`config.mk`:
```
export PLATFORM = asap7
export DESIGN_NAME = std_rr_slot_arbiter
export DESIGN_NICKNAME = d
export VERILOG_FILES = /design/src/rtl/std_rr_slot_arbiter_pkg.sv /design/src/rtl/std_dffr.sv /design/src/rtl/std_rr_slot_arbiter_pick.sv /design/src/rtl/std_rr_slot_arbiter.sv
export SDC_FILE = /design/constraint.sdc
export NUM_CORES = 1
export LEC_CHECK = 0
export ABC_AREA = 1
export BUFFER_PORTS_ARGS = -buffer_cell BUFx2_ASAP7_75t_R
export CORE_UTILIZATION = 50
export CORNER = BC
export DETAILED_ROUTE_END_ITERATION = 16
export GPL_ROUTABILITY_DRIVEN = 0
export PLACE_DENSITY_LB_ADDON = 0.05
export SLEW_MARGIN = 20
export SYNTH_ARGS = -nofsm -noshare
export SYNTH_HDL_FRONTEND = slang
export SYNTH_SLANG_ARGS = --single-unit
```
`constraint.sdc`:
```
# times in ps, capacitances in fF
create_clock -name clk -period 320 [get_ports clk]
set_input_delay 32 -clock clk [delete_from_list [all_inputs] [get_ports clk]]
set_output_delay 32 -clock clk [all_outputs]
set_load 5 [all_outputs]
```
`src/rtl/std_rr_slot_arbiter_pkg.sv`:
```
// Shared types and helpers for the round-robin slot arbiter.
// Holds the slot state encoding and the pointer wrap-increment helper.
package std_rr_slot_arbiter_pkg;

  typedef enum logic {
    SLOT_EMPTY = 1'b0,
    SLOT_FULL  = 1'b1
  } slot_state_e;

  // Next search start after a grant; the last requester wraps back to 0.
  function automatic int unsigned rr_wrap_inc(input int unsigned idx, input int unsigned n);
    return (idx + 1 >= n) ? 0 : idx + 1;
  endfunction

endpackage

```
`src/rtl/std_dffr.sv`:
```
// Generic D flip-flop with synchronous active-low reset.
// Used for the slot payload, source index and priority pointer.
module std_dffr #(
  parameter int unsigned WIDTH = 1
) (
  input  logic             clk,
  input  logic             resetn,
  input  logic [WIDTH-1:0] d,
  output logic [WIDTH-1:0] q
);

  always_ff @(posedge clk) begin
    if (!resetn) begin
      q <= '0;
    end else begin
      q <= d;
    end
  end

endmodule

```
`src/rtl/std_rr_slot_arbiter_pick.sv`:
```
// Combinational round-robin pick: first set request at or after ptr, wrapping.
// Works for any N_REQ, not only powers of two.
module std_rr_pick #(
  parameter int unsigned N_REQ     = 4,
  parameter int unsigned SRC_WIDTH = $clog2(N_REQ)
) (
  input  logic [N_REQ-1:0]     req,
  input  logic [SRC_WIDTH-1:0] ptr,
  output logic [N_REQ-1:0]     grant,
  output logic [SRC_WIDTH-1:0] winner,
  output logic                 any_req
);

  int unsigned idx;

  always_comb begin
    grant   = '0;
    winner  = '0;
    any_req = 1'b0;
    idx     = 0;
    for (int unsigned off = 0; off < N_REQ; off++) begin
      idx = 32'(ptr) + off;
      if (idx >= N_REQ) begin
        idx = idx - N_REQ;
      end
      if (!any_req && req[idx]) begin
        any_req     = 1'b1;
        grant[idx]  = 1'b1;
        winner      = SRC_WIDTH'(idx);
      end
    end
  end

endmodule

```
`src/rtl/std_rr_slot_arbiter.sv`:
```
// Round-robin arbiter feeding one registered valid/ready output slot.
// Drain and refill can happen in the same cycle, so throughput is one per cycle.
module std_rr_slot_arbiter
  import std_rr_slot_arbiter_pkg::*;
#(
  parameter int unsigned N_REQ      = 4,
  parameter int unsigned DATA_WIDTH = 32,
  localparam int unsigned SRC_WIDTH = $clog2(N_REQ)
) (
  input  logic                        clk,
  input  logic                        resetn,
  input  logic [N_REQ-1:0]            req_valid,
  input  logic [N_REQ*DATA_WIDTH-1:0] req_data,
  output logic [N_REQ-1:0]            req_ready,
  output logic                        out_valid,
  output logic [DATA_WIDTH-1:0]       out_data,
  output logic [SRC_WIDTH-1:0]        out_src,
  input  logic                        out_ready
);

  slot_state_e           state_q, state_d;
  logic [DATA_WIDTH-1:0] data_q, data_d;
  logic [SRC_WIDTH-1:0]  src_q, src_d;
  logic [SRC_WIDTH-1:0]  ptr_q, ptr_d;

  logic [N_REQ-1:0]      grant;
  logic [SRC_WIDTH-1:0]  winner;
  logic                  any_req;
  logic                  can_accept;
  logic                  xfer;

  std_rr_pick #(
    .N_REQ     (N_REQ),
    .SRC_WIDTH (SRC_WIDTH)
  ) u_pick (
    .req     (req_valid),
    .ptr     (ptr_q),
    .grant   (grant),
    .winner  (winner),
    .any_req (any_req)
  );

  assign out_valid = (state_q == SLOT_FULL);
  assign out_data  = data_q;
  assign out_src   = src_q;

  // Gating with resetn keeps any handshake from completing in a reset cycle.
  always_comb begin
    can_accept = ~out_valid | out_ready;
    xfer       = resetn & can_accept & any_req;
    req_ready  = xfer ? grant : '0;

    state_d = state_q;
    data_d  = data_q;
    src_d   = src_q;
    ptr_d   = ptr_q;
    if (xfer) begin
      state_d = SLOT_FULL;
      data_d  = req_data[32'(winner) * DATA_WIDTH +: DATA_WIDTH];
      src_d   = winner;
      ptr_d   = SRC_WIDTH'(rr_wrap_inc(32'(winner), N_REQ));
    end else if (out_ready) begin
      state_d = SLOT_EMPTY;
    end
  end

  always_ff @(posedge clk) begin
    if (!resetn) begin
      state_q <= SLOT_EMPTY;
    end else begin
      state_q <= state_d;
    end
  end

  std_dffr #(.WIDTH(DATA_WIDTH)) u_data_reg (
    .clk    (clk),
    .resetn (resetn),
    .d      (data_d),
    .q      (data_q)
  );

  std_dffr #(.WIDTH(SRC_WIDTH)) u_src_reg (
    .clk    (clk),
    .resetn (resetn),
    .d      (src_d),
    .q      (src_q)
  );

  std_dffr #(.WIDTH(SRC_WIDTH)) u_ptr_reg (
    .clk    (clk),
    .resetn (resetn),
    .d      (ptr_d),
    .q      (ptr_q)
  );

endmodule
```
==> results of run 1 <==
==> cell usage after synthesis, types with 2 or more instances <==
cell      number
AND2x2        40
OAI21x1       71
AND3x1        41
BUFx3          6
NAND2x1       98
INVx2          2
INVx1         46
NOR2x2         8
AND4x1         2
BUFx6f         4
BUFx2         20
BUFx4f         2
DFFHQNx1      37
AOI211x1       2
NOR2x1        18
AOI21x1       56
NAND2x2        3
OA21x2         4
NAND3x1       33
==> through the flow <==
step / utilization / cell area [um2] / std cells
floorplan: - / 56.95 / 502
global placement: 0.6309 / 70.67 / 739
detailed placement: 0.6309 / 70.67 / 739
CTS: 0.6449 / 72.24 / 753
global route: 0.6481 / 72.59 / 757
finish: 0.6481 / 72.59 / 757
==> report_power, final <==
part / internal (mW) / leakage [nW] / switching (mW)
Clock: 0.0491 / 0.511 / 0.0591
Combinational: 0.710 / 40.2 / 1.28
Sequential: 0.314 / 5.96 / 0.0260
Total: 1.07 / 46.7 / 1.37
==> logic make-up after synthesis <==
family / count (synthesis) / share of synthesized area
compound gates: 136 / 0.2806
simple gates: 244 / 0.4301
xor+xnor: 2 / 0.005632
buf+inv: 83 / 0.09421
flops: 37 / 0.1895
==> final timing paths <==
check	from	to	slack (ps)
worst min register to register	u_src_reg.q[1]	u_src_reg.q[1]	42
worst max-delay path	u_ptr_reg.q[0]	req_ready[2]	9
worst max register to register	u_ptr_reg.q[0]	u_data_reg.q[19]	15
worst min-delay path	out_ready	out_valid	12
==> routing by layer <==
| layer | vias to the layer above | global-route usage |
|---|---|---|
| M1 | 1995 | - |
| M2 | 2563 | 0.2207 |
| M3 | 304 | 0.2103 |
| M4 | 114 | 0.04319 |
| M5 | 0 | 0.04943 |
| M6 | 0 | 0 |
| M7 | - | 0 |
==> cell type report <==
type	instances	area, um2
tap	78	2.274
sequential	37	10.79
multi-input combinational	382	40.98
clock buffer	7	0.6998
inverter	49	2.231
timing repair buffer	204	15.62
fill	667	39.42
==> state kept, by name (all words and copies together), names as in the netlist <==
name	cells
u_src_reg.q	2
u_data_reg.q	32
u_ptr_reg.q	2
out_valid	1
==> critical path, delay by kind of cell, from the launching register on <==
| kind | cells | cell delay [ps] |
|---|---|---|
| flops | 1 | 48 |
| compound gates | 3 | 44 |
| simple gates | 5 | 75 |
| buf+inv | 4 | 66 |
==> repair_timing <==
| action | in CTS | in global routing |
|---|---|---|
| resized for setup | 9 | 0 |
| endpoints found under the setup margin | 4 | 4 |
| pin swaps | 1 | 4 |
| setup buffers | 7 | 4 |
==> impl_metrics.toml, run 1 <==
[logic_synthesis]
synth_ff_type = "DFFHQNx1"
syn-instance-count = 502
ys_types = 28
synth_seq_area_share = 0.1895
synth_area_um2 = 56.95
synth_top_area_frac = 0.1895
yosysTopAreaCell = "DFFHQNx1"
ys_warn_count = 1
syn_area_per_cell_um2 = 0.1134
synth_seq_cells = 37
synth.area.top_cells = "DFFHQNx1, NAND2x1, OAI21x1, AOI21x1, NAND3x1"
async_flop_share = 0
syn_nets = 637

[worst_hold_path]
hold_class = "primary input to register"
hold_path_depth = 3

[critical_path]
crit_slowest_cell = "DFFHQNx1"
cp_data_arrival_time_ps = 279
cp_max_fo = 8
crit_path_start_kind = "register"
worstPathCellList = "BUFx6f, NOR2x1, NOR2x1, BUFx3, NAND2x1, NAND2x1, NAND2x1, OA21x2, OAI21x1, OAI21x1, INVx1, BUFx2"
cp-end-kind = "output port"
cp_data_required_time_ps = 288
reg2regPathDepth = 11
path_class = "register to output port"
slowest_delay_ps = 48
cp_common_cell = "NAND2x1"

[clock_tree]
cts_sinks = 37
clk_latency_ps = 42
cts_buffers = 5
cts.path.max_buffers = 2
h-tree-depth = 2
root_buffer = "BUFx4"
path_clk_slew_ps = 17
postCtsHoldBufs = 0
cts_tree = "done"

[timing]
final.period_utilization = 0.9733
hold_ws_ps = 12.26
max_freq_mhz = 3211
setup_violations = 0
worst_pin_slew_ps = 106.2
relSlewSlack = 0.6680
clock_skew_ps = 2.542
fin_tns_setup_ps = 0
drv_slew = 0
post-route-min-period_ps = 311.5
hold_viol = 0
worst_slack_ps = 8.528

[die]
die_w_um = 12.67
num_io_pins = 174
die_h_um = 12.67
num_rows = 39
start_util = 0.5084
dieArea_um2 = 160.6
core_area_um2 = 112.0

[power]
p_per_area_nw_per_um2 = 33610
p_leak_nw = 46.70
power_mw = 2.440
vdd_drop_max_uv = 15090

[job]
maxCapViolCount = 0

[global_routing]
overflow = 0
grt_pass1_wl_mm = 2.260
grt_max_degree = 33
grt_pass1_vias = 5058
grt_use_total = 0.1067

[cells_and_area]
syn_to_final_growth_pct = 27.47
drive_gt1_frac = 0.4035
layout_common_cells = "BUFx2, NAND2x1, OAI21x1, AOI21x1, INVx1"
fin_nets = 814
n_antenna_cell = 0
layout_commonest_cell = "BUFx2"

[detailed_routing]
wl_m2_um = 493
drt-total-wl_mm = 1.415
ant_nets = 0
drt_iter0_markers = 59
routed_via_density = 6.573
m3_length_um = 674
wl_per_cell_um = 1.869
m4_length_um = 145
drc = 0
vias = 4976
top_layer_used = "M5"
dr.pass1.iters = 4

[placement]
pre_cts_slack_ps = 12.79
io_buffer_count = 173
hpwl_mm = 1.146

[run_status]
status = "finished, final reports clean"
(Power assumes the default switching activity.)
==> inputs of run 2 (changes only) <==
Clock period 320 ps to 310 ps, I/O delays scaled along.
==> impl_metrics.toml, run 2 (synthesis gave the netlist of run 1 again) <==
[run_status]
status = "finished, final reports clean"

[clock_tree]
cts_sinks = 37
cts.path.max_buffers = 2
root_buffer = "BUFx4"
clk_latency_ps = 42
cts_buffers = 5
h-tree-depth = 2
cts_tree = "done"
postCtsHoldBufs = 0
path_clk_slew_ps = 18

[timing]
hold_viol = 0
max_freq_mhz = 3275
post-route-min-period_ps = 305.4
final.period_utilization = 0.9850
setup_violations = 0
worst_pin_slew_ps = 92.02
rsz0062_at_grt = "true"
relSlewSlack = 0.7124
clock_skew_ps = 2.591
drv_slew = 0
hold_ws_ps = 11.11

[detailed_routing]
routed_via_density = 6.581
ant_nets = 0
m3_length_um = 684
vias = 5041
top_layer_used = "M5"
drt_iter0_markers = 60
drt-total-wl_mm = 1.444
wl_per_cell_um = 1.885
dr.pass1.iters = 2
m4_length_um = 155
drc = 0
wl_m2_um = 504

[die]
dieArea_um2 = 160.6
start_util = 0.5084
num_io_pins = 174
die_w_um = 12.67
num_rows = 39
die_h_um = 12.67
core_area_um2 = 112.0

[placement]
io_buffer_count = 173
dp_cells = 739
hpwl_mm = 1.132

[cells_and_area]
fin_nets = 822
top_regs = "u_data_reg.q: 32 flops, u_ptr_reg.q: 2 flops, u_src_reg.q: 2 flops"
drive_gt1_frac = 0.4172
n_fill_cell = 699
largest_reg_flops = 32
layout_commonest_cell = "BUFx2"
n_antenna_cell = 0
finalNonFillerCells = 766
syn_to_final_growth_pct = 29.80
layout_common_cells = "BUFx2, NAND2x1, OAI21x1, AOI21x1, INVx1"
regMostFlops = "u_data_reg.q"

[power]
p_leak_nw = 48.06
vdd_drop_max_uv = 14610
p_per_area_nw_per_um2 = 35360

[critical_path]
crit_path_start_kind = "register"
reg2regPathDepth = 15
path_class = "register to output port"
cp_data_required_time_ps = 279
cp-end-kind = "output port"
cp_data_arrival_time_ps = 274
cp_max_fo = 15

[global_routing]
grt_pass1_vias = 4961
grt_max_degree = 39
grt_use_total = 0.1079
grt_pass1_wl_mm = 2.286
overflow = 0

[worst_hold_path]
hold_class = "primary input to register"
hold_path_depth = 3

[job]
maxCapViolCount = 0
-- run 2: power breakdown --
| part | switching, mW | leakage (nW) | internal (mW) | total [mW] |
|---|---|---|---|---|
| clock network | 0.0642 | 0.783 | 0.0758 | 0.140 |
| logic | 1.35 | 41.3 | 0.772 | 2.12 |
| registers | 0.0292 | 6.00 | 0.325 | 0.354 |
-- run 2: area by class of cell --
| class | instances | area [um2] | area share |
|---|---|---|---|
| inverters | 49 | 2.245 | 0.03037 |
| repair buffers | 212 | 16.52 | 0.2235 |
| flip-flops and latches | 37 | 10.80 | 0.1462 |
| clock buffers | 8 | 0.9769 | 0.01321 |
| multi-input cells | 382 | 41.10 | 0.5560 |
| well taps | 78 | 2.274 | 0.03077 |
-- run 2: final timing paths --
kind / start / end / slack, ps
max: u_ptr_reg.q[0] / req_ready[0] / 5
min: out_ready / out_valid / 11
min reg2reg: u_src_reg.q[0] / u_src_reg.q[0] / 40
max reg2reg: u_ptr_reg.q[0] / u_data_reg.q[24] / 20
-- run 2: metal layers --
layer	global-route usage	vias to the layer above
M1	-	2012
M2	0.2302	2610
M3	0.2122	320
M4	0.03804	99
M5	0.04816	0
M6	0	0
M7	0	-
-- run 2: worst max-delay path: stages (launching register included) --
cell,delay (ps)
DFFHQNx1,51
BUFx6f,20
XNOR2x2,34
NAND2x1,18
NAND2x2,11
INVx2,11
NAND2x1,10
NAND2x1,18
BUFx10,23
AOI21x1,8
BUFx2,20
-- run 2: metrics by stage --
stage	util	cell area, um2	worst slack [ps]	TNS, ps	power (mW)
global route	0.6599	73.92	-3.417	-3.417	2.715
detailed placement	0.6330	70.90	15.33	0	2.389
finish	0.6599	73.92	4.647	0	2.614
CTS	0.6469	72.46	1.037	0	2.549
global placement	0.6330	70.90	17.43	0	2.374
floorplan	-	56.95	26.77	0	2.130
-- run 2: timing repair --
| action | in CTS | in global routing |
|---|---|---|
| setup buffers | 5 | 12 |
| gates cloned | 0 | 2 |
| gates resized for setup | 3 | 7 |
| pin swaps | 2 | 12 |
| setup endpoints to repair | 4 | 4 |
| endpoints found under the hold margin | 0 | 0 |
==> inputs of run 3 (changes only) <==
Settings changed: ABC_AREA 1 to not set, CORE_UTILIZATION 50 to 49.
==> impl_metrics.toml, run 3 <==
[critical_path]
path_class = "register to register"
slowest_delay_ps = 66
crit_slowest_cell = "OA211x2"
cp_max_fo = 39
worstPathCellList = "INVx2, OA211x2, OA211x2, OA211x2, OA21x2"
r2r_slack_ps = 39
cp-end-kind = "register"
cp_common_cell = "OA211x2"
rr_startpoint = "u_ptr_reg.q[1]"
reg2regPathDepth = 5
rr_endpoint = "u_data_reg.q[0]"
cp_data_arrival_time_ps = 313
crit_path_start_kind = "register"
cp_data_required_time_ps = 352

[placement]
io_buffer_count = 173
hpwl_mm = 1.040
placed_area_um2 = 59.43

[detailed_routing]
drc = 0
vias = 4844
dr.pass1.iters = 4
m4_length_um = 176
wl_m2_um = 469
drt-total-wl_mm = 1.372
drt_iter0_markers = 123
m3_length_um = 615
routed_via_density = 7.788
wl_per_cell_um = 2.206
ant_nets = 0

[timing]
fin_tns_setup_ps = 0
hold_viol = 0
drv_slew = 0
rsz0062_at_grt = "false"
final.period_utilization = 0.8742
post-route-min-period_ps = 271.0
setup_violations = 0
relSlewSlack = 0.6301
max_freq_mhz = 3690
worst_pin_slew_ps = 118.4
clock_skew_ps = 3.239

[global_routing]
grt_pass1_vias = 4478
overflow = 0
grt_pass1_wl_mm = 2.059
grt_max_degree = 40
grt_use_total = 0.1134
busiest_layer = "M2"
m3_usage = 0.2208
use_m2 = 0.2468
grt_use_m4 = 0.04129

[logic_synthesis]
async_flop_share = 0
synth_comb_area_leader = "compound AO/OA/AOI/OAI gates"
ys_warn_count = 1
synth_compound_area_frac = 0.5393
synth_xor_area_frac = 0
syn_nets = 542
synth_seq_cells = 37
yosysTopAreaCell = "DFFHQNx1"
synth_ff_type = "DFFHQNx1"
synth_top_area_frac = 0.2256
synth.area.top_cells = "DFFHQNx1, OA211x2, AO21x1, AO221x1, BUFx2"
post_synth_and_or_nand_nor_area_fraction = 0.1128
syn-instance-count = 407
synth_seq_area_share = 0.2256
synth_common_cells = "OA211x2, AO21x1, INVx1"
synth_area_um2 = 47.82
synth_most_common_cell = "OA211x2"
ys_types = 28
syn_area_per_cell_um2 = 0.1175
synthAdderAreaFrac = 0

[die]
core_area_um2 = 95.53
start_util = 0.5006
num_io_pins = 174
num_rows = 36
die_h_um = 11.88
die_w_um = 11.88
dieArea_um2 = 141.1

[clock_tree]
cts_tree = "done"
h-tree-depth = 2
cts_resized = 0
postCtsHoldBufs = 0
path_clk_slew_ps = 26
cts.path.max_buffers = 2
clk_latency_ps = 39
cts_buffers = 5
cts_sinks = 37
postCtsSetupRepairBufs = 0
root_buffer = "BUFx2"

[cells_and_area]
layout_common_cells = "BUFx2, OA211x2, AO21x1, INVx1, DFFHQNx1"
layout_commonest_cell = "BUFx2"
largest_reg_flops = 32
syn_to_final_growth_pct = 26.19
seq_area_um2 = 10.79
regMostFlops = "u_data_reg.q"
n_antenna_cell = 0
multi_input_area_um2 = 31.19
fin_nets = 685
n_fill_cell = 584
top_regs = "u_data_reg.q: 32 flops, u_ptr_reg.q: 2 flops, u_src_reg.q: 2 flops"
drive_gt1_frac = 0.5945
stdcell_area_um2 = 60.35

[power]
p_per_area_nw_per_um2 = 12090
p_leak_nw = 35.07
vdd_drop_max_uv = 3354

[worst_hold_path]
hold_class = "primary input to register"
hold_path_depth = 3
hold_start = "out_ready"
whs_endpoint = "out_valid"

[job]
maxCapViolCount = 0

[run_status]
status = "finished, final reports clean"
## run 3: cell count changes after synthesis, moves of 21 or more
| cell | previous run | this run |
|---|---|---|
| NAND3x1 | 33 | 0 |
| AND2x2 | 40 | 11 |
| OAI21x1 | 71 | 5 |
| NAND2x1 | 98 | 5 |
| AND3x1 | 41 | 20 |
| AO221x1 | 0 | 25 |
| OA211x2 | 0 | 83 |
| AOI21x1 | 56 | 10 |
| AO21x1 | 1 | 59 |
## run 3: cell type report
type	count	area share
clock buffers	7	0.01522
inverters	40	0.02948
multi-input cells	282	0.5168
flip-flops and latches	37	0.1788
well taps	72	0.03479
repair buffers	184	0.2249
## run 3: kinds of logic (layout without fill, tap and decap cells)
kind of cell | count (synthesis) | count (layout)
AND/OR/NAND/NOR | 60 | 60
buffers and inverters | 88 | 231
AO/OA/AOI/OAI | 222 | 222
flip-flops | 37 | 37
## run 3: through the flow
step	power, mW	std cells	setup WS [ps]	hold WS, ps	utilization
after floorplan	0.5242	407	109.1	33.05	-
after detailed placement	0.5988	615	42.38	41.08	0.6221
after global routing	0.7497	622	36.83	10.30	0.6317
final	0.7297	622	39.01	11.50	0.6317
after global placement	0.5962	615	46.17	40.88	0.6221
after CTS	0.7302	622	55.93	10.90	0.6317
## run 3: per-layer routing
metal | part of all wire | up-vias
M1 | - | 1836
M2 | 0.34 | 2507
M3 | 0.45 | 392
M4 | 0.13 | 105
M5 | 0.080 | 2
M6 | 0 | 2
M7 | 0 | -
## run 3: report_power, final
part	total, mW	leakage [nW]	switching [mW]	internal, mW
Sequential	0.239	5.96	0.0187	0.220
Clock	0.137	0.761	0.0645	0.0724
Combinational	0.354	28.3	0.178	0.175
## run 3: how the worst max path moves through the flow
stage / start / end / slack [ps] / cells after the start
global route: u_ptr_reg.q[1] / u_data_reg.q[20] / 37 / 5
detailed placement: req_valid[3] / u_data_reg.q[20] / 42 / 6
floorplan: u_ptr_reg.q[0] / u_data_reg.q[9] / 109 / 8
CTS: u_ptr_reg.q[1] / u_data_reg.q[10] / 56 / 5
finish: u_ptr_reg.q[1] / u_data_reg.q[0] / 39 / 5
global placement: req_valid[3] / u_data_reg.q[20] / 46 / 6
## run 3: worst max-delay path: cells and delay by family (launching register included)
kind	cells	cell delay, ps
DFF	1	65
AOI/OAI and AO/OA	4	149
buffers and inverters	1	34
